The PDK used here is ASAP7 with modified .lib files: the timing, capacitance and power values were changed, while the .lef, .gds and wire RC files are unchanged. All results below are for the modified .lib, and differ from what the original PDK gives.

`src/rtl/mm_pkg.sv`:
```
// Shared definitions for the Montgomery multiplier datapath: limb geometry,
// BRAM word width, limb-count helper and the loader FSM state encoding.
package mm_pkg;
   localparam int LIMB_W      = 17;
   localparam int BRAM_WORD_W = 32;

   typedef enum logic [1:0] {IDLE, LOAD, DONE} state_t;

   // Limb count for a WIDTH-bit operand; must match the multiplier top.
   function automatic int calc_s(input int width);
      return (width + 1) / LIMB_W + 1;
   endfunction
endpackage

```
`src/rtl/mm_limb_slicer.sv`:
```
// Re-slices a 32-bit word stream into 17-bit limbs through a 48-bit bit buffer.
// Accept and emit are mutually exclusive by construction.
module mm_limb_slicer
   import mm_pkg::*;
#(
   parameter int N_WORDS = 8
) (
   input  logic              clock_i,
   input  logic              reset_n_i,
   input  logic              clear,
   input  logic              active,
   input  logic              limbs_left,
   input  logic [31:0]       s_data,
   input  logic              s_valid,
   output logic              ready,
   output logic              emit,
   output logic [LIMB_W-1:0] limb
);
   localparam int WT_W = $clog2(N_WORDS + 1);

   logic [47:0]     bits_q;
   logic [5:0]      cnt_q;
   logic [WT_W-1:0] words_q;
   logic            all_taken;
   logic            take;

   assign all_taken = (words_q == WT_W'(N_WORDS));
   assign ready     = active && (cnt_q < 6'(LIMB_W)) && !all_taken;
   assign emit      = active && limbs_left && ((cnt_q >= 6'(LIMB_W)) || all_taken);
   assign take      = ready && s_valid;
   assign limb      = bits_q[LIMB_W-1:0];

   always_ff @(posedge clock_i or negedge reset_n_i) begin
      if (!reset_n_i) begin
         bits_q  <= '0;
         cnt_q   <= '0;
         words_q <= '0;
      end else if (clear) begin
         bits_q  <= '0;
         cnt_q   <= '0;
         words_q <= '0;
      end else if (take) begin
         bits_q  <= bits_q | (48'(s_data) << cnt_q);
         cnt_q   <= cnt_q + 6'd32;
         words_q <= words_q + WT_W'(1);
      end else if (emit) begin
         // Once the stream is exhausted the count floors at zero, padding tail limbs.
         bits_q <= bits_q >> LIMB_W;
         cnt_q  <= (cnt_q >= 6'(LIMB_W)) ? cnt_q - 6'(LIMB_W) : 6'd0;
      end
   end
endmodule

```
`src/rtl/mm_operand_loader.sv`:
```
// Operand loader: streams 32-bit words in, writes one zero-extended 17-bit limb
// per BRAM word at byte address (base + index) << 2.
//   state | meaning
//   IDLE  | waiting for start_i; stream not accepted
//   LOAD  | accepting words and writing limbs 0..S-1
//   DONE  | one-cycle completion pulse, then back to IDLE
module mm_operand_loader
   import mm_pkg::*;
#(
   parameter int WIDTH = 256
) (
   input  logic        clock_i,
   input  logic        reset_n_i,
   input  logic        start_i,
   input  logic [31:0] base_addr_i,
   input  logic [31:0] s_data_i,
   input  logic        s_valid_i,
   output logic        s_ready_o,
   output logic [31:0] BRAM_addr_o,
   output logic [31:0] BRAM_din_o,
   output logic [3:0]  BRAM_we_o,
   output logic        BRAM_en_o,
   output logic        busy_o,
   output logic        done_o
);
   localparam int S       = calc_s(WIDTH);
   localparam int N_WORDS = (WIDTH + 31) / 32;
   localparam int IDX_W   = $clog2(S + 1);

   state_t              state_q, state_d;
   logic [31:0]         base_q;
   logic [IDX_W-1:0]    idx_q;
   logic                start_acc;
   logic                active;
   logic                limbs_left;
   logic                emit;
   logic                wr_q;
   logic [LIMB_W-1:0]   limb;

   assign start_acc  = (state_q == IDLE) && start_i;
   assign limbs_left = (idx_q < IDX_W'(S));

   always_ff @(posedge clock_i or negedge reset_n_i) begin
      if (!reset_n_i) state_q <= IDLE;
      else            state_q <= state_d;
   end

   always_comb begin
      state_d = state_q;
      case (state_q)
         IDLE:    if (start_i) state_d = LOAD;
         LOAD:    if (emit && (idx_q == IDX_W'(S - 1))) state_d = DONE;
         DONE:    state_d = IDLE;
         default: state_d = IDLE;
      endcase
   end

   always_comb begin
      active = 1'b0;
      busy_o = 1'b0;
      done_o = 1'b0;
      case (state_q)
         LOAD: begin
            active = 1'b1;
            busy_o = 1'b1;
         end
         DONE: begin
            busy_o = 1'b1;
            done_o = 1'b1;
         end
         default: ;
      endcase
   end

   mm_limb_slicer #(.N_WORDS(N_WORDS)) u_slicer (
      .clock_i    (clock_i),
      .reset_n_i  (reset_n_i),
      .clear      (start_acc),
      .active     (active),
      .limbs_left (limbs_left),
      .s_data     (s_data_i),
      .s_valid    (s_valid_i),
      .ready      (s_ready_o),
      .emit       (emit),
      .limb       (limb)
   );

   // BRAM port is registered; address wraps modulo 2^32.
   always_ff @(posedge clock_i or negedge reset_n_i) begin
      if (!reset_n_i) begin
         base_q      <= '0;
         idx_q       <= '0;
         wr_q        <= 1'b0;
         BRAM_addr_o <= '0;
         BRAM_din_o  <= '0;
      end else begin
         wr_q <= emit;
         if (start_acc) begin
            base_q <= base_addr_i;
            idx_q  <= '0;
         end else if (emit) begin
            idx_q       <= idx_q + IDX_W'(1);
            BRAM_addr_o <= (base_q + 32'(idx_q)) << 2;
            BRAM_din_o  <= BRAM_WORD_W'(limb);
         end
      end
   end

   assign BRAM_en_o = wr_q;
   assign BRAM_we_o = {4{wr_q}};
endmodule
```
`config.mk`:
```
export PLATFORM = asap7
export DESIGN_NAME = mm_operand_loader
export DESIGN_NICKNAME = d
export VERILOG_FILES = /design/src/rtl/mm_pkg.sv /design/src/rtl/mm_limb_slicer.sv /design/src/rtl/mm_operand_loader.sv
export SDC_FILE = /design/constraint.sdc
export NUM_CORES = 1
export LEC_CHECK = 0
export BUFFER_PORTS_ARGS = -buffer_cell BUFx2_ASAP7_75t_R
export CAP_MARGIN = 20
export CORE_ASPECT_RATIO = 1.5
export CORE_MARGIN = 1.5
export CORE_UTILIZATION = 55
export CORNER = WC
export DETAILED_ROUTE_END_ITERATION = 10
export GPL_TIMING_DRIVEN = 0
export MAX_ROUTING_LAYER = M5
export PLACE_DENSITY_LB_ADDON = 0.2
export SYNTH_ARGS = -nofsm -noshare
export SYNTH_HDL_FRONTEND = slang
export SYNTH_SLANG_ARGS = --single-unit
export TNS_END_PERCENT = 1
export WC_NLDM_LIB_FILES = /design/modified/asap7sc7p5t_AO_RVT_SS_nldm_211120.lib /design/modified/asap7sc7p5t_INVBUF_RVT_SS_nldm_220122.lib /design/modified/asap7sc7p5t_OA_RVT_SS_nldm_211120.lib /design/modified/asap7sc7p5t_SIMPLE_RVT_SS_nldm_211120.lib /design/modified/asap7sc7p5t_SEQ_RVT_SS_nldm_220123.lib
```
`constraint.sdc`:
```
# times in ps, capacitances in fF
create_clock -name clock_i -period 2660 [get_ports clock_i]
set_clock_uncertainty 20 [all_clocks]
set_input_delay 0 -clock clock_i [delete_from_list [all_inputs] [get_ports clock_i]]
set_output_delay 0 -clock clock_i [all_outputs]
set_load 10 [all_outputs]
```
`asap7_excerpts/config.mk`:
```
# Some lines of asap7/config.mk
# A value set with ?= is a default, which the design's own settings replace.
export DONT_USE_CELLS          = *x1p*_ASAP7* *xp*_ASAP7*
export DONT_USE_CELLS          += SDF* ICG*
export PLACE_DENSITY ?= 0.60
export MIN_ROUTING_LAYER       ?= M2
export MIN_CLK_ROUTING_LAYER   ?= M4
export MAX_ROUTING_LAYER       ?= M7
```
`asap7_excerpts/tech.lef`:
```
# Some lines of asap7/lef/asap7_tech_1x_201209.lef
LAYER M1
  TYPE ROUTING ;
  DIRECTION VERTICAL ;
  PITCH 0.036 ;
  WIDTH 0.018 ;
END M1
LAYER M2
  TYPE ROUTING ;
  DIRECTION HORIZONTAL ;
  WIDTH 0.018 ;
  PITCH 0.045 0.036 ;
END M2
LAYER M3
  TYPE ROUTING ;
  DIRECTION VERTICAL ;
  PITCH 0.036 ;
  WIDTH 0.018 ;
END M3
LAYER M4
  TYPE ROUTING ;
  DIRECTION HORIZONTAL ;
  PITCH 0.048 ;
  WIDTH 0.024 ;
END M4
LAYER M5
  TYPE ROUTING ;
  DIRECTION VERTICAL ;
  PITCH 0.048 ;
  WIDTH 0.024 ;
END M5
LAYER M6
  TYPE ROUTING ;
  DIRECTION HORIZONTAL ;
  PITCH 0.064 ;
  WIDTH 0.032 ;
END M6
LAYER M7
  TYPE ROUTING ;
  DIRECTION VERTICAL ;
  PITCH 0.064 ;
  WIDTH 0.032 ;
  TYPE ROUTING ;
  DIRECTION VERTICAL ;
END M7
# Some lines of asap7/lef/asap7sc7p5t_28_R_1x_220121a.lef
SITE asap7sc7p5t
  CLASS CORE ;
  SIZE 0.054 BY 0.270 ;
END asap7sc7p5t
```
`asap7_excerpts/setRC.tcl`:
```
# Some lines of asap7/setRC.tcl
# Resistance in kohm and capacitance in fF, per um of wire. Final timing uses extracted values instead.
set_layer_rc -layer M2 -resistance 4.62311E-02 -capacitance 1.84542E-01
set_layer_rc -layer M3 -resistance 3.63251E-02 -capacitance 1.53955E-01
set_layer_rc -layer M4 -resistance 2.03083E-02 -capacitance 1.89434E-01
set_layer_rc -layer M5 -resistance 1.93005E-02 -capacitance 1.71593E-01
set_layer_rc -layer M6 -resistance 1.18619E-02 -capacitance 1.76146E-01
set_layer_rc -layer M7 -resistance 1.25311E-02 -capacitance 1.47030E-01
set_wire_rc -signal -resistance 3.23151E-02 -capacitance 1.73323E-01
set_wire_rc -clock -resistance 5.13971E-02 -capacitance 1.44549E-01
```
`asap7_excerpts/modified/cells.lib`:
```
/* Modified .lib (not the original ASAP7 values) */
/* Excerpt of the modified library that the flow read. It holds, for a selection of cell families,
   the type with the most total area after synthesis of run 1. Some cells of the worst setup path
   after layout of run 1 are included. Delay tables are given for some arcs of that path, cut to the
   rows and columns near its slews and loads. Where several tables fit an arc's edges, the slowest
   sets its delay; tables that set no delay on this path are left out. Further tables are examples,
   with their first few index points only. Units and nominal conditions, the same in each file, are
   given once. Everything else is left out. */
/* /design/modified/asap7sc7p5t_AO_RVT_SS_nldm_211120.lib (modified) */
library (asap7sc7p5t_AO_RVT_SS_nldm_211120) {
  delay_model : table_lookup;
  capacitive_load_unit (1,ff);
  leakage_power_unit : "1pW";
  time_unit : "1ps";
  voltage_unit : "1V";
  nom_voltage : 0.63;
  lu_table_template (delay_template_7x7_x1) {
    variable_1 : input_net_transition;
    variable_2 : total_output_net_capacitance;
  }
  power_lut_template (power_template_7x7_x1) {
    variable_1 : input_transition_time;
    variable_2 : total_output_net_capacitance;
  }
  cell (AO21x1_ASAP7_75t_R) {
    area : 0.08748;
    leakage_power () {
      value : 2074.24;
    }
    pin (Y) {
      direction : output;
      function : "(A1 * A2) + (B)";
      max_capacitance : 46.08;
      timing () {
        related_pin : "A1";
        timing_sense : positive_unate;
        timing_type : combinational;
        cell_fall (delay_template_7x7_x1) {
          index_1 ("20, 40");
          index_2 ("0.72, 1.44");
          values ( \
            "37.0067, 42.0369", \
            "43.5334, 48.5951" \
          );
        }
      }
      timing () {
        related_pin : "B";
        timing_sense : positive_unate;
        timing_type : combinational;
        when : "(!A1 * A2)";
        cell_fall (delay_template_7x7_x1) {
          index_1 ("10, 20, 40, 80");
          index_2 ("1.44, 2.88");
          values ( \
            "40.5241, 49.1719", \
            "43.0918, 51.7397", \
            "48.2248, 56.9002", \
            "55.9952, 65.0398" \
          );
        }
      }
      internal_power () {
        related_pin : "B";
        when : "(!A1 * !A2)";
        rise_power (power_template_7x7_x1) {
          index_1 ("5, 10");
          index_2 ("0.72, 1.44");
          values ( \
            "0.0858701, 0.088687", \
            "0.0833827, 0.0863087" \
          );
        }
      }
    }
    pin (A1) {
      direction : input;
      capacitance : 0.519651;
    }
    pin (A2) {
      direction : input;
      capacitance : 0.533535;
    }
    pin (B) {
      direction : input;
      capacitance : 0.534432;
    }
  }
}
/* /design/modified/asap7sc7p5t_INVBUF_RVT_SS_nldm_220122.lib (modified) */
library (asap7sc7p5t_INVBUF_RVT_SS_nldm_211120) {
  lu_table_template (delay_template_7x7_x1) {
    variable_1 : input_net_transition;
    variable_2 : total_output_net_capacitance;
  }
  power_lut_template (power_template_7x7_x1) {
    variable_1 : input_transition_time;
    variable_2 : total_output_net_capacitance;
  }
  cell (BUFx2_ASAP7_75t_R) {
    area : 0.0729;
    leakage_power () {
      value : 2545.97;
    }
    pin (Y) {
      direction : output;
      function : "A";
      max_capacitance : 92.16;
      timing () {
        related_pin : "A";
        timing_sense : positive_unate;
        timing_type : combinational;
        cell_fall (delay_template_7x7_x1) {
          index_1 ("10, 20, 40, 80");
          index_2 ("1.44, 2.88, 5.76");
          values ( \
            "57.2173, 66.2501, 81.6761", \
            "64.2689, 73.3336, 88.739", \
            "77.9789, 87.0587, 102.403", \
            "99.6179, 109.299, 125.234" \
          );
        }
      }
      internal_power () {
        related_pin : "A";
        rise_power (power_template_7x7_x1) {
          index_1 ("5, 10, 20");
          index_2 ("1.44, 2.88");
          values ( \
            "0.138303, 0.144603", \
            "0.136391, 0.14248", \
            "0.132185, 0.137344" \
          );
        }
      }
    }
    pin (A) {
      direction : input;
      capacitance : 0.369745;
    }
  }
  cell (INVx1_ASAP7_75t_R) {
    area : 0.04374;
    leakage_power () {
      value : 777.874;
    }
    pin (Y) {
      direction : output;
      function : "!A";
      max_capacitance : 46.08;
      timing () {
        related_pin : "A";
        timing_sense : negative_unate;
        timing_type : combinational;
        cell_rise (delay_template_7x7_x1) {
          index_1 ("80, 160, 320");
          index_2 ("5.76, 11.52");
          values ( \
            "114.978, 174.936", \
            "156.84, 224.687", \
            "212.422, 307.058" \
          );
        }
      }
    }
    pin (A) {
      direction : input;
      capacitance : 0.561403;
    }
  }
}
/* /design/modified/asap7sc7p5t_OA_RVT_SS_nldm_211120.lib (modified) */
library (asap7sc7p5t_OA_RVT_SS_nldm_211120) {
  lu_table_template (delay_template_7x7_x1) {
    variable_1 : input_net_transition;
    variable_2 : total_output_net_capacitance;
  }
  cell (OA21x2_ASAP7_75t_R) {
    area : 0.10206;
    leakage_power () {
      value : 2894.99;
    }
    pin (Y) {
      direction : output;
      function : "(A1 * B) + (A2 * B)";
      max_capacitance : 92.16;
    }
    pin (A1) {
      direction : input;
      capacitance : 0.374494;
    }
    pin (A2) {
      direction : input;
      capacitance : 0.396335;
    }
    pin (B) {
      direction : input;
      capacitance : 0.388074;
    }
  }
  cell (OAI22x1_ASAP7_75t_R) {
    area : 0.1458;
    pin (Y) {
      direction : output;
      function : "(!A1 * !A2) + (!B1 * !B2)";
      max_capacitance : 46.08;
      timing () {
        related_pin : "B2";
        timing_sense : negative_unate;
        timing_type : combinational;
        when : "(A1 * A2 * !B1)";
        cell_rise (delay_template_7x7_x1) {
          index_1 ("20, 40, 80");
          index_2 ("0.72, 1.44");
          values ( \
            "38.2645, 46.3023", \
            "48.523, 57.6116", \
            "62.3536, 74.3347" \
          );
        }
      }
    }
    pin (A1) {
      direction : input;
      capacitance : 0.720052;
    }
    pin (A2) {
      direction : input;
      capacitance : 0.821097;
    }
    pin (B1) {
      direction : input;
      capacitance : 0.657127;
    }
    pin (B2) {
      direction : input;
      capacitance : 0.758083;
    }
  }
}
/* /design/modified/asap7sc7p5t_SIMPLE_RVT_SS_nldm_211120.lib (modified) */
library (asap7sc7p5t_SIMPLE_RVT_SS_nldm_211120) {
  lu_table_template (delay_template_7x7_x1) {
    variable_1 : input_net_transition;
    variable_2 : total_output_net_capacitance;
  }
  cell (AND2x2_ASAP7_75t_R) {
    area : 0.08748;
    leakage_power () {
      value : 1400.25;
    }
    pin (Y) {
      direction : output;
      function : "(A * B)";
      max_capacitance : 92.16;
      timing () {
        related_pin : "B";
        timing_sense : positive_unate;
        timing_type : combinational;
        cell_fall (delay_template_7x7_x1) {
          index_1 ("20, 40, 80, 160");
          index_2 ("1.44, 2.88");
          values ( \
            "68.7655, 78.3552", \
            "83.456, 92.87", \
            "106.184, 116.463", \
            "137.354, 148.415" \
          );
        }
      }
    }
    pin (A) {
      direction : input;
      capacitance : 0.322197;
    }
    pin (B) {
      direction : input;
      capacitance : 0.353079;
    }
  }
  cell (MAJx2_ASAP7_75t_R) {
    area : 0.13122;
    leakage_power () {
      value : 2502.3;
    }
    pin (Y) {
      direction : output;
      function : "(A * B) + (A * C) + (B * C)";
      max_capacitance : 92.16;
      timing () {
        related_pin : "A";
        timing_sense : positive_unate;
        timing_type : combinational;
        cell_rise (delay_template_7x7_x1) {
          index_1 ("5, 10");
          index_2 ("1.44, 2.88, 5.76");
          values ( \
            "51.6873, 61.2872, 77.9114", \
            "54.1737, 63.7469, 80.3913" \
          );
        }
      }
    }
    pin (A) {
      direction : input;
      capacitance : 0.539204;
    }
    pin (B) {
      direction : input;
      capacitance : 1.01484;
    }
    pin (C) {
      direction : input;
      capacitance : 0.856142;
    }
  }
  cell (NAND2x1_ASAP7_75t_R) {
    area : 0.08748;
    leakage_power () {
      value : 703.731;
    }
    pin (Y) {
      direction : output;
      function : "(!A) + (!B)";
      max_capacitance : 46.08;
      timing () {
        related_pin : "A";
        timing_sense : negative_unate;
        timing_type : combinational;
        cell_rise (delay_template_7x7_x1) {
          index_1 ("5, 10");
          index_2 ("0.72, 1.44");
          values ( \
            "24.7578, 32.6081", \
            "27.4772, 35.395" \
          );
        }
      }
    }
    pin (A) {
      direction : input;
      capacitance : 0.934148;
    }
    pin (B) {
      direction : input;
      capacitance : 0.933688;
    }
  }
  cell (NOR2x1_ASAP7_75t_R) {
    area : 0.08748;
    leakage_power () {
      value : 1163.18;
    }
    pin (Y) {
      direction : output;
      function : "(!A * !B)";
      max_capacitance : 46.08;
      timing () {
        related_pin : "A";
        timing_sense : negative_unate;
        timing_type : combinational;
        cell_rise (delay_template_7x7_x1) {
          index_1 ("5, 10");
          index_2 ("0.72, 1.44");
          values ( \
            "22.451, 29.9376", \
            "25.0786, 32.6209" \
          );
        }
      }
    }
    pin (A) {
      direction : input;
      capacitance : 0.855587;
    }
    pin (B) {
      direction : input;
      capacitance : 0.869645;
    }
  }
  cell (OR3x1_ASAP7_75t_R) {
    area : 0.08748;
    leakage_power () {
      value : 1466.12;
    }
    pin (Y) {
      direction : output;
      function : "(A) + (B) + (C)";
      max_capacitance : 46.08;
      timing () {
        related_pin : "A";
        timing_sense : positive_unate;
        timing_type : combinational;
        cell_rise (delay_template_7x7_x1) {
          index_1 ("5, 10");
          index_2 ("0.72, 1.44");
          values ( \
            "31.3788, 39.3282", \
            "34.2235, 42.2119" \
          );
        }
      }
    }
    pin (A) {
      direction : input;
      capacitance : 0.483278;
    }
    pin (B) {
      direction : input;
      capacitance : 0.449595;
    }
    pin (C) {
      direction : input;
      capacitance : 0.450053;
    }
  }
  cell (TIEHIx1_ASAP7_75t_R) {
    area : 0.04374;
    leakage_power () {
      value : 0.914101;
    }
    pin (H) {
      direction : output;
      function : "1";
    }
  }
  cell (XOR2x2_ASAP7_75t_R) {
    area : 0.16038;
    leakage_power () {
      value : 2633.22;
    }
    pin (Y) {
      direction : output;
      function : "(A * !B) + (!A * B)";
      max_capacitance : 92.16;
      timing () {
        related_pin : "A";
        timing_sense : positive_unate;
        timing_type : combinational;
        when : "!B";
        cell_rise (delay_template_7x7_x1) {
          index_1 ("5, 10, 20");
          index_2 ("1.44, 2.88, 5.76");
          values ( \
            "51.1866, 60.6477, 76.949", \
            "53.4437, 62.8845, 79.1743", \
            "57.3317, 66.7722, 83.0358" \
          );
        }
      }
    }
    pin (A) {
      direction : input;
      capacitance : 0.855728;
    }
    pin (B) {
      direction : input;
      capacitance : 0.910168;
    }
  }
}
/* /design/modified/asap7sc7p5t_SEQ_RVT_SS_nldm_220123.lib (modified) */
library (asap7sc7p5t_SEQ_RVT_SS_nldm_220123) {
  lu_table_template (delay_template_7x7) {
    variable_1 : input_net_transition;
    variable_2 : total_output_net_capacitance;
  }
  power_lut_template (passive_power_template_7x1) {
    variable_1 : input_transition_time;
  }
  cell (DFFASRHQNx1_ASAP7_75t_R) {
    area : 0.37908;
    leakage_power () {
      value : 3163.47;
    }
    pin (QN) {
      direction : output;
      function : "IQN";
      max_capacitance : 46.08;
      timing () {
        related_pin : "CLK";
        timing_sense : non_unate;
        timing_type : rising_edge;
        cell_fall (delay_template_7x7) {
          index_1 ("40, 80, 160");
          index_2 ("2.88, 5.76, 11.52");
          values ( \
            "225.713, 265.543, 329.014", \
            "247.156, 287.027, 350.508", \
            "277.536, 317.413, 380.933" \
          );
        }
      }
    }
    pin (CLK) {
      direction : input;
      capacitance : 0.429642;
      internal_power () {
        when : "(!D * !RESETN * !SETN * !QN)";
        rise_power (passive_power_template_7x1) {
          index_1 ("5, 10, 20");
          values ( \
            "0.214391, 0.212803, 0.210288" \
          );
        }
      }
    }
    pin (D) {
      direction : input;
      capacitance : 0.522533;
    }
    pin (RESETN) {
      direction : input;
      capacitance : 0.696985;
    }
    pin (SETN) {
      direction : input;
      capacitance : 1.01615;
    }
    ff (IQN,IQNN) {
      clear : "!SETN";
      clocked_on : "CLK";
      next_state : "!D";
      preset : "!RESETN";
    }
  }
}
```
# results with the modified .lib
# The excerpt's cells in the synthesized netlist of run 1
# cell count area_um2
set synth_cell_usage {}
lappend synth_cell_usage {DFFASRHQNx1 143 54.208}
lappend synth_cell_usage {BUFx2 137 9.987}
lappend synth_cell_usage {AO21x1 106 9.273}
lappend synth_cell_usage {AND2x2 73 6.386}
lappend synth_cell_usage {NOR2x1 66 5.774}
lappend synth_cell_usage {NAND2x1 65 5.686}
lappend synth_cell_usage {OA21x2 54 5.511}
lappend synth_cell_usage {OR3x1 60 5.249}
lappend synth_cell_usage {INVx1 92 4.024}
lappend synth_cell_usage {XOR2x2 18 2.887}
lappend synth_cell_usage {OAI22x1 10 1.458}
lappend synth_cell_usage {MAJx2 4 0.525}
lappend synth_cell_usage {TIEHIx1 1 0.044}
lappend synth_cell_usage {{types not in the excerpt (31)} 302 37.383}
lappend synth_cell_usage {total 1131 148.395}

# Worst setup path after layout of run 1, arc by arc
# Extracted parasitics: loads include the wires, and delays are computed at the effective capacitance, not at the whole load.
dict set report layout_launch {
  kind {flip-flop to flip-flop}
  launch_clock_arrival_ps 251.7
}
# cell arc edges input_wire_delay_ps input_slew_ps fanout load_cap_fF arc_delay_ps
set layout_path_arcs {}
lappend layout_path_arcs {DFFASRHQNx1 CLK->QN rise->fall 0.0 49.2 5 2.95 231.4}
lappend layout_path_arcs {INVx1 A->Y fall->rise 0.7 118.5 8 9.28 172.8}
lappend layout_path_arcs {BUFx2 A->Y rise->rise 1.1 256.5 10 11.55 208.8}
lappend layout_path_arcs {AOI21x1 A1->Y rise->fall 3.0 183.7 4 2.59 63.4}
lappend layout_path_arcs {AND2x2 B->Y fall->fall 0.3 73.4 1 0.60 96.6}
lappend layout_path_arcs {AO21x1 B->Y fall->fall 0.0 28.8 2 1.50 45.7}
lappend layout_path_arcs {BUFx2 A->Y fall->fall 0.2 27.1 1 1.09 66.9}
lappend layout_path_arcs {OA22x2 B1->Y fall->fall 0.1 25.7 1 0.51 71.6}
lappend layout_path_arcs {BUFx2 A->Y fall->fall 0.0 32.0 1 0.62 67.3}
lappend layout_path_arcs {AO21x1 A1->Y fall->fall 0.0 21.8 1 0.51 36.1}
lappend layout_path_arcs {BUFx2 A->Y fall->fall 0.0 16.8 1 0.91 58.7}
lappend layout_path_arcs {OAI22x1 B2->Y fall->rise 0.1 23.7 1 0.52 37.9}
lappend layout_path_arcs {BUFx2 A->Y rise->rise 0.0 87.0 1 0.65 88.0}
dict set report layout_path_end {
  arrival_ps 1502.5
  required_time_ps 2836.0
  path_slack_ps 1333.5
}

# results with the modified .lib
==> results.cfg, run 1 <==
[yosys]
synth_area_um2 = 148
synthTopCellsByArea = DFFASRHQNx1 37%, BUFx2 6.7%, AO21x1 6.2%
synth_commonest_cells = 143 x DFFASRHQNx1, 137 x BUFx2, 106 x AO21x1, 92 x INVx1, 73 x AND2x2
synth_top_area_share = 0.365
synth.distinct_cells = 44
synth_warnings = 1
synth_flop_cell = DFFASRHQNx1
async_reset_ff_frac = 1.00
synthCells = 1131
synth_top_area_cell = DFFASRHQNx1
synth-seq-cells = 143
yosysMostFrequentCell = DFFASRHQNx1
avgSynthCellArea_um2 = 0.131
synth_seq_area_share = 0.365

[final_layout]
drive_above_1_share = 0.479
fin_cells = 1854
multi_input_area_um2 = 78.6
fill_cells = 1296
antenna_cells = 0
final_core_util = 0.725
syn_to_final_growth_pct = 30.7
final_nets = 1762
stdcell_area_um2 = 194
register_area_um2 = 54.2

[route]
wl_um = 4380
wl_m2_um = 1250
wl_m4_um = 396
via_per_inst = 7.18
via_count = 13300
ant_nets = 0
drc = 0
m3_length_um = 2470
wl_per_cell_um = 2.36
drtPass1Iterations = 4
drtIter0Drc = 323

[cts]
ctsLongestPathBuffers = 2
cts_setup_buffers = 0
path_clk_slew_ps = 50
cts_buffers = 17
htreeDepth = 4
cts_tree = done
clk_latency_ps = 253
root_buffer = BUFx4
postCtsHoldBufs = 262
cts.sinks = 143

[timing]
finalCriticalPeriod_ps = 1326
max_freq_ghz = 0.754
finalHoldViolations = 0
fin_setup_tns_ps = 0
slew_headroom = 0.198
slew_viol_final = 0
finalSetupViolCount = 0
rsz0062_at_grt = false
tightest_slew_ps = 257
timing.hold.ws_ps = 21.1
setup_slack_ps = 1334
fin_crit_sh = 0.499

[grt]
grtUsagem2 = 0.248
grt_use_m4 = 0.0270
grt_max_degree = 41
grt_first_pass_wirelength_um = 6640
grt_pass1_vias = 12400
overflow = 0
grtUsageTotal = 0.181
busiest_layer = M3
grtUsagem3 = 0.331

[floorplanning]
fp.dieW_um = 16.4
rows = 74
ios = 140
core_area_um2 = 268
design.die.area_um2 = 379
initial_utilization = 0.555
die_height_um = 23.1

[setup_path]
r2r-start = u_slicer.cnt_q[1]
worstSetupStartpoint = u_slicer.cnt_q[1]
end_kind = register
crit_end = u_slicer.bits_q[36]
max_stage_delay_ps = 231
cp_max_fo = 10
r2r_slack_ps = 1334
ff2ff_path_depth = 12
start_kind = register
cp.arrival_ps = 1502
crit_top_cell = BUFx2
critPathSlowestCell = DFFASRHQNx1
crit_required_ps = 2836
critical_path_class = reg -> reg
timing.rr.end = u_slicer.bits_q[36]
worstPathCellList = INVx1 > BUFx2 > AOI21x1 > AND2x2 > AO21x1 > BUFx2 > OA22x2 > BUFx2 > AO21x1 > BUFx2 > OAI22x1 > BUFx2

[power_and_ir_drop]
power.internal_mw = 0.298
clkPwrFrac = 0.095
switching_power_mw = 0.211
p_per_area_mw_per_mm2 = 2640
total_power_mw = 0.511
power.leakage_nw = 2140
seq_power_share = 0.201
peakVddDrop_mv = 0.889
p_sw_frac = 0.412
power_frac_comb = 0.704

[hold_path]
hold_class = in -> reg

[placed_design]
hpwl_um = 3200
gp_congestion = 0.732
place_area_um2 = 169
dp.cells = 1560
pre_cts_slack_ps = 1424
portBuffers = 120

[job]
maxCapViolCount = 0

[outcome]
outcome = finished, final reports clean
cell type report:
cell class              count  area share
plain buffers             150      0.0589
clock buffers              20      0.0217
clock inverters            12     0.00519
inverters                  93      0.0211
multi-input cells         743       0.405
flip-flops and latches    143       0.280
well taps                 148      0.0223
tie cells                 160      0.0361
repair buffers            385       0.150
worst min path at each step:
stage | startpoint | end | slack, ps | cells past startpoint
after floorplan | reset_n_i | BRAM_addr_o[10] | -75 | 0
final | s_data_i[22] | u_slicer.bits_q[37] | 21 | 7
after detailed placement | reset_n_i | BRAM_addr_o[3] | 2 | 1
after CTS | s_data_i[6] | u_slicer.bits_q[13] | 4 | 8
after global routing | s_data_i[27] | u_slicer.bits_q[37] | 10 | 7
after global placement | base_addr_i[19] | base_q[19] | 30 | 2
flip-flops by register name, indices dropped and copies added (netlist names):
register	count
BRAM_addr_o	30
BRAM_din_o	17
BRAM_en_o	1
base_q	30
idx_q	5
state_q	2
u_slicer.bits_q	48
u_slicer.cnt_q	6
u_slicer.words_q	4
power groups by stage:
stage	logic (mW)	clock network [mW]	registers [mW]
finish	0.360	0.0486	0.103
global route	0.370	0.0504	0.104
CTS	0.354	0.0485	0.102
detailed placement	0.329	0	0.104
global placement	0.326	0	0.104
floorplan	0.280	0	0.101
worst max-delay path: cells and delay by family (launching register included):
kind / cells / cell delay, ps
DFF: 1 / 231
AOI/OAI and AO/OA: 5 / 255
and+or+nand+nor: 1 / 97
buffers and inverters: 6 / 663
cells by family (layout without fill, tap and decap cells):
family / Yosys count / after routing / share of synthesized area
AO/OA/AOI/OAI: 369 / 369 / 0.290
XOR/XNOR: 28 / 28 / 0.0303
adder cells (fa/ha/maj): 5 / 5 / 0.00491
buffers and inverters: 243 / 660 / 0.105
flip-flops: 143 / 143 / 0.365
other: 2 / 160 / 0.000590
AND/OR/NAND/NOR: 341 / 341 / 0.205
routing by layer:
layer  vias to the layer above  part of all wire
M4                         193             0.090
M3                        1048              0.56
M6                           0                 0
M5                           0             0.060
M7                           -                 0
M1                        4843                 -
M2                        7232              0.29
cells in the final DEF, fill, tap and decap left out, types with 18 or more instances in the layout:
master         n
AND2x2        73
AND3x1        29
AO21x1       106
AO22x1        22
AOI21x1       40
BUFx10        18
BUFx2        516
DFFASRHQNx1  143
INVx1         92
NAND2x1       65
NOR2x1        66
OA211x2       45
OA21x2        54
OR2x2         23
OR3x1         60
TIEHIx1      143
XOR2x2        18
(Power assumes the default switching activity.)
==> inputs of run 2 (changes only) <==
--- a/config.mk
+++ b/config.mk
@@ -9,7 +9,7 @@
 export CAP_MARGIN = 20
 export CORE_ASPECT_RATIO = 1.5
 export CORE_MARGIN = 1.5
-export CORE_UTILIZATION = 55
+export CORE_UTILIZATION = 54
 export CORNER = WC
 export DETAILED_ROUTE_END_ITERATION = 10
 export GPL_TIMING_DRIVEN = 0
==> constraint.sdc (replaced) <==
# times in ps, capacitances in fF
create_clock -name clock_i -period 1150 [get_ports clock_i]
set_clock_uncertainty 20 [all_clocks]
set_input_delay 0 -clock clock_i [delete_from_list [all_inputs] [get_ports clock_i]]
set_output_delay 0 -clock clock_i [all_outputs]
set_load 10 [all_outputs]
# results with the modified .lib
==> results.cfg, run 2 (synthesized netlist as in run 1, its figures left out) <==
[outcome]
outcome = complete, but fails checks
failed_checks = negative setup slack

[cts]
root_buffer = BUFx4
cts_tree = done
path_clk_slew_ps = 49
ctsLongestPathBuffers = 2
cts.sinks = 143
cts_buffers = 17
clk_latency_ps = 251
htreeDepth = 4

[route]
wl_per_cell_um = 2.37
via_count = 13400
drtPass1Iterations = 4
ant_nets = 0
drc = 0
wl_um = 4380
drtIter0Drc = 290
via_per_inst = 7.24

[floorplanning]
fp.dieW_um = 16.5
initial_utilization = 0.550
rows = 74
ios = 140
core_area_um2 = 270
design.die.area_um2 = 385
die_height_um = 23.3

[hold_path]
hold_class = in -> reg

[job]
maxCapViolCount = 0

[grt]
grt_max_degree = 39
grt_first_pass_wirelength_um = 6650
overflow = 0
grt_pass1_vias = 12200
grtUsageTotal = 0.177

[final_layout]
final_core_util = 0.729
stdcell_area_um2 = 197
fin_cells = 1848
final_nets = 1758
regMostFlops = u_slicer.bits_q
syn_to_final_growth_pct = 32.6
final_cell_mix = 488 x BUFx2, 143 x DFFASRHQNx1, 143 x TIEHIx1
largest_register_ffs = 48
antenna_cells = 0
final_common_cell = BUFx2
reg_top3 = u_slicer.bits_q x48, BRAM_addr_o x30, base_q x30
drive_above_1_share = 0.478
fill_cells = 1289

[setup_path]
crit_buf_inv = 5
max_stage_delay_ps = 224
critical_path_class = reg -> reg
r2r_slack_ps = -5
worstPathCellList = BUFx3 > BUFx2 > AND2x2 > AOI21x1 > BUFx2 > AO22x1 > OA21x2 > AOI221x1 > BUFx2 > AO221x1 > OA21x2 > BUFx2
crit_top_cell = BUFx2
crit_required_ps = 1343
start_kind = register
cp_max_fo = 10
end_kind = register
critPathSlowestCell = DFFASRHQNx1
cp.arrival_ps = 1348
critPathTopFamily = buffers and inverters

[timing]
tightest_slew_ps = 202
setup_slack_ps = -5.11
finalCriticalPeriod_ps = 1155
slew_headroom = 0.368
slew_viol_final = 0
fin_setup_tns_ps = -5.11
max_freq_ghz = 0.866
fin_crit_sh = 1.00
finalSetupViolCount = 1
finalHoldViolations = 0
rsz0062_at_grt = true

[power_and_ir_drop]
p_per_area_mw_per_mm2 = 6170
peakVddDrop_mv = 2.37
power.internal_mw = 0.723
switching_power_mw = 0.488
p_sw_frac = 0.402
clkPwrFrac = 0.109
power_frac_comb = 0.695
seq_power_share = 0.196
power.leakage_nw = 2240

[placed_design]
place_area_um2 = 169
portBuffers = 120
dp.cells = 1560
hpwl_um = 3190
gp_congestion = 0.732
run 2: cell count changes in the layout (fill, tap and decap cells not counted):
cell,delta
BUFx10,-1
BUFx12f,+5
BUFx2,-28
BUFx24,+4
BUFx3,+4
BUFx4f,+5
BUFx6f,+10
INVx1,-1
INVx2,+4
INVx3,-1
INVx4,-9
INVx5,+2
OR2x2,-1
OR2x6,+1
run 2: worst paths after layout:
check | endpoint | cells after the start | startpoint
setup / recovery | u_slicer.bits_q[44] | 12 | u_slicer.cnt_q[1]
hold / removal | u_slicer.bits_q[16] | 6 | s_data_i[0]
setup reg to reg | u_slicer.bits_q[44] | 12 | u_slicer.cnt_q[1]
hold reg to reg | u_slicer.bits_q[7] | 1 | u_slicer.bits_q[24]
max in group asynchronous | u_slicer.cnt_q[0] | 8 | reset_n_i
min in group asynchronous | base_q[27] | 7 | reset_n_i
run 2: timing repair:
item                       CTS  global route
setup buffers                0             7
setup endpoints to repair   78            95
hold buffers               253             0
pin swaps                    1             4
hold endpoints to repair   219             0
run 2: layout make-up:
type,instances,area (um^2),share of cell area
Tap cell,148,4.32,0.0219
Clock buffer,23,5.76,0.0293
Tie cell,160,7.00,0.0356
Timing Repair Buffer,383,29.4,0.150
Clock inverter,7,0.496,0.00252
Sequential cell,143,54.2,0.276
Buffer,148,12.7,0.0646
Inverter,93,4.14,0.0210
Multi-Input combinational cell,743,78.7,0.400
run 2: tightest hold or removal path: stages:
cell     delay, ps
BUFx2           45
BUFx2           69
INVx1           58
OR3x1           64
OA211x2         72
OAI21x1         30
run 2: through the flow:
step	hold WS (ps)	power, mW	setup slack, ps
after floorplan	-74.8	0.880	25.8
final	11.9	1.21	-5.11
after global placement	29.6	0.993	-67.8
after CTS	1.88	1.18	-26.5
after global routing	4.32	1.24	-18.6
after detailed placement	-0.798	0.999	-80.6
run 2: power groups by stage:
stage | logic [mW] | registers [mW] | clock network [mW]
3_3_place_gp | 0.753 | 0.240 | 0
2_1_floorplan | 0.646 | 0.234 | 0
6_report | 0.843 | 0.238 | 0.132
5_1_grt | 0.865 | 0.241 | 0.137
3_5_place_dp | 0.760 | 0.240 | 0
4_1_cts | 0.813 | 0.236 | 0.133
run 2: routing by layer:
| metal | wire length (um) | up-vias | global-route usage |
|---|---|---|---|
| M3 | 2480 | 1058 | 0.327 |
| M5 | 226 | 0 | 0.0519 |
| M2 | 1290 | 7296 | 0.244 |
| M7 | 0 | - | - |
| M4 | 384 | 197 | 0.0285 |
| M6 | 0 | 0 | - |
| M1 | - | 4833 | - |
==> inputs of run 3 (changes only) <==
--- a/config.mk
+++ b/config.mk
@@ -18,5 +18,5 @@
 export SYNTH_ARGS = -nofsm -noshare
 export SYNTH_HDL_FRONTEND = slang
 export SYNTH_SLANG_ARGS = --single-unit
-export TNS_END_PERCENT = 1
+export TNS_END_PERCENT = 20
 export WC_NLDM_LIB_FILES = /design/modified/asap7sc7p5t_AO_RVT_SS_nldm_211120.lib /design/modified/asap7sc7p5t_INVBUF_RVT_SS_nldm_220122.lib /design/modified/asap7sc7p5t_OA_RVT_SS_nldm_211120.lib /design/modified/asap7sc7p5t_SIMPLE_RVT_SS_nldm_211120.lib /design/modified/asap7sc7p5t_SEQ_RVT_SS_nldm_220123.lib
# results with the modified .lib
==> results.cfg, run 3 (synthesized netlist as in run 1, its figures left out) <==
[floorplanning]
initial_utilization = 0.550
fp.dieW_um = 16.5
design.die.area_um2 = 385
core_area_um2 = 270
die_height_um = 23.3
rows = 74
ios = 140

[power_and_ir_drop]
switching_power_mw = 0.488
clkPwrFrac = 0.109
power.internal_mw = 0.725
seq_power_share = 0.195
peakVddDrop_mv = 2.38
power.leakage_nw = 2250
p_per_area_mw_per_mm2 = 6170
power_frac_comb = 0.696
p_sw_frac = 0.402

[setup_path]
ff2ff_path_depth = 12
r2r-start = u_slicer.cnt_q[1]
cp.arrival_ps = 1338
timing.rr.end = u_slicer.bits_q[44]
cp_max_fo = 10
start_kind = register
r2r_slack_ps = 5
worstSetupStartpoint = u_slicer.cnt_q[1]
end_kind = register
critical_path_class = reg -> reg
crit_required_ps = 1343
crit_end = u_slicer.bits_q[44]

[route]
ant_nets = 0
drtIter0Drc = 249
drc = 0
via_count = 13400
wl_per_cell_um = 2.37
via_per_inst = 7.22
wl_um = 4390
drtPass1Iterations = 6

[cts]
clk_latency_ps = 252
path_clk_slew_ps = 50
root_buffer = BUFx4
htreeDepth = 4
cts_buffers = 17
cts_tree = done
cts.sinks = 143
ctsLongestPathBuffers = 2

[placed_design]
hpwl_um = 3190
portBuffers = 120
pre_cts_slack_ps = -80.6
place_area_um2 = 169
gp_congestion = 0.732

[timing]
finalCriticalPeriod_ps = 1145
setup_slack_ps = 4.77
max_freq_ghz = 0.873
rsz0062_at_grt = true
finalSetupViolCount = 0
slew_headroom = 0.372
finalHoldViolations = 0
fin_crit_sh = 0.996
tightest_slew_ps = 201
slew_viol_final = 0

[final_layout]
regMostFlops = u_slicer.bits_q
antenna_cells = 0
syn_to_final_growth_pct = 32.8
reg_top3 = u_slicer.bits_q x48, BRAM_addr_o x30, base_q x30
final_common_cell = BUFx2
final_cell_mix = 488 x BUFx2, 143 x DFFASRHQNx1, 143 x TIEHIx1
largest_register_ffs = 48
final_nets = 1759
fill_cells = 1282
drive_above_1_share = 0.478
stdcell_area_um2 = 197

[grt]
grt_pass1_vias = 12200
overflow = 0
grt_first_pass_wirelength_um = 6650
grtUsageTotal = 0.177
grt_max_degree = 39

[hold_path]
hold_class = in -> reg

[job]
maxCapViolCount = 0

[outcome]
outcome = finished, final reports clean
run 3: stage by stage:
step / instances / setup TNS [ps] / total power, mW / hold WS (ps) / utilization
2_1_floorplan: 1289 / 0 / 0.880 / -74.8 / -
3_3_place_gp: 1557 / -2367 / 0.993 / 29.6 / 0.624
3_5_place_dp: 1560 / -2829 / 0.999 / -0.798 / 0.628
4_1_cts: 1843 / -434 / 1.18 / 1.88 / 0.723
5_1_grt: 1849 / -35.6 / 1.25 / 4.26 / 0.730
6_report: 1849 / 0 / 1.22 / 9.51 / 0.730
run 3: worst max-delay path: stages (launching register included):
cell         delay [ps]
DFFASRHQNx1         224
BUFx3               131
BUFx2               129
AND2x2               97
AOI21x1              20
BUFx2                83
AO22x1               54
OA21x2               72
AOI221x1             27
BUFx2                73
AO221x1              54
OA21x2               60
BUFx2                58
run 3: final cells by class:
type | count | area [um^2] | share of cell area
plain buffers | 148 | 12.9 | 0.0653
flip-flops and latches | 143 | 54.2 | 0.275
repair buffers | 384 | 29.6 | 0.150
well taps | 148 | 4.32 | 0.0219
multi-input cells | 743 | 78.7 | 0.399
clock inverters | 7 | 0.496 | 0.00252
tie cells | 160 | 7.00 | 0.0355
clock buffers | 23 | 5.76 | 0.0292
inverters | 93 | 4.14 | 0.0210
run 3: worst min-delay path by stage:
stage | endpoint | depth (start not counted) | startpoint | slack [ps]
5_1_grt | u_slicer.bits_q[43] | 7 | s_data_i[29] | 4
3_3_place_gp | base_q[19] | 2 | base_addr_i[19] | 30
3_5_place_dp | BRAM_addr_o[18] | 1 | reset_n_i | -0.8
2_1_floorplan | BRAM_addr_o[10] | 0 | reset_n_i | -75
6_report | u_slicer.bits_q[16] | 6 | s_data_i[0] | 10
4_1_cts | u_slicer.bits_q[43] | 7 | s_data_i[29] | 2
run 3: power by group through the flow:
stage | clock (mW) | sequential (mW) | combinational [mW]
3_5_place_dp | 0 | 0.240 | 0.760
4_1_cts | 0.133 | 0.236 | 0.813
3_3_place_gp | 0 | 0.240 | 0.753
5_1_grt | 0.137 | 0.241 | 0.868
6_report | 0.132 | 0.238 | 0.846
2_1_floorplan | 0 | 0.234 | 0.646
run 3: what timing repair did:
action                     4_1_cts  5_1_grt
hold buffers                   253        0
pin swaps                        1        2
setup endpoints to repair       78       95
setup buffers                    0        8
hold endpoints to repair       219        0
run 3: per-layer routing:
metal  global-route usage  wire length, um  up-vias
M7                      -                0        -
M6                      -                0        0
M5                 0.0519              224        0
M4                 0.0285              390      197
M3                  0.327             2480     1082
M2                  0.244             1290     7240
M1                      -                -     4836
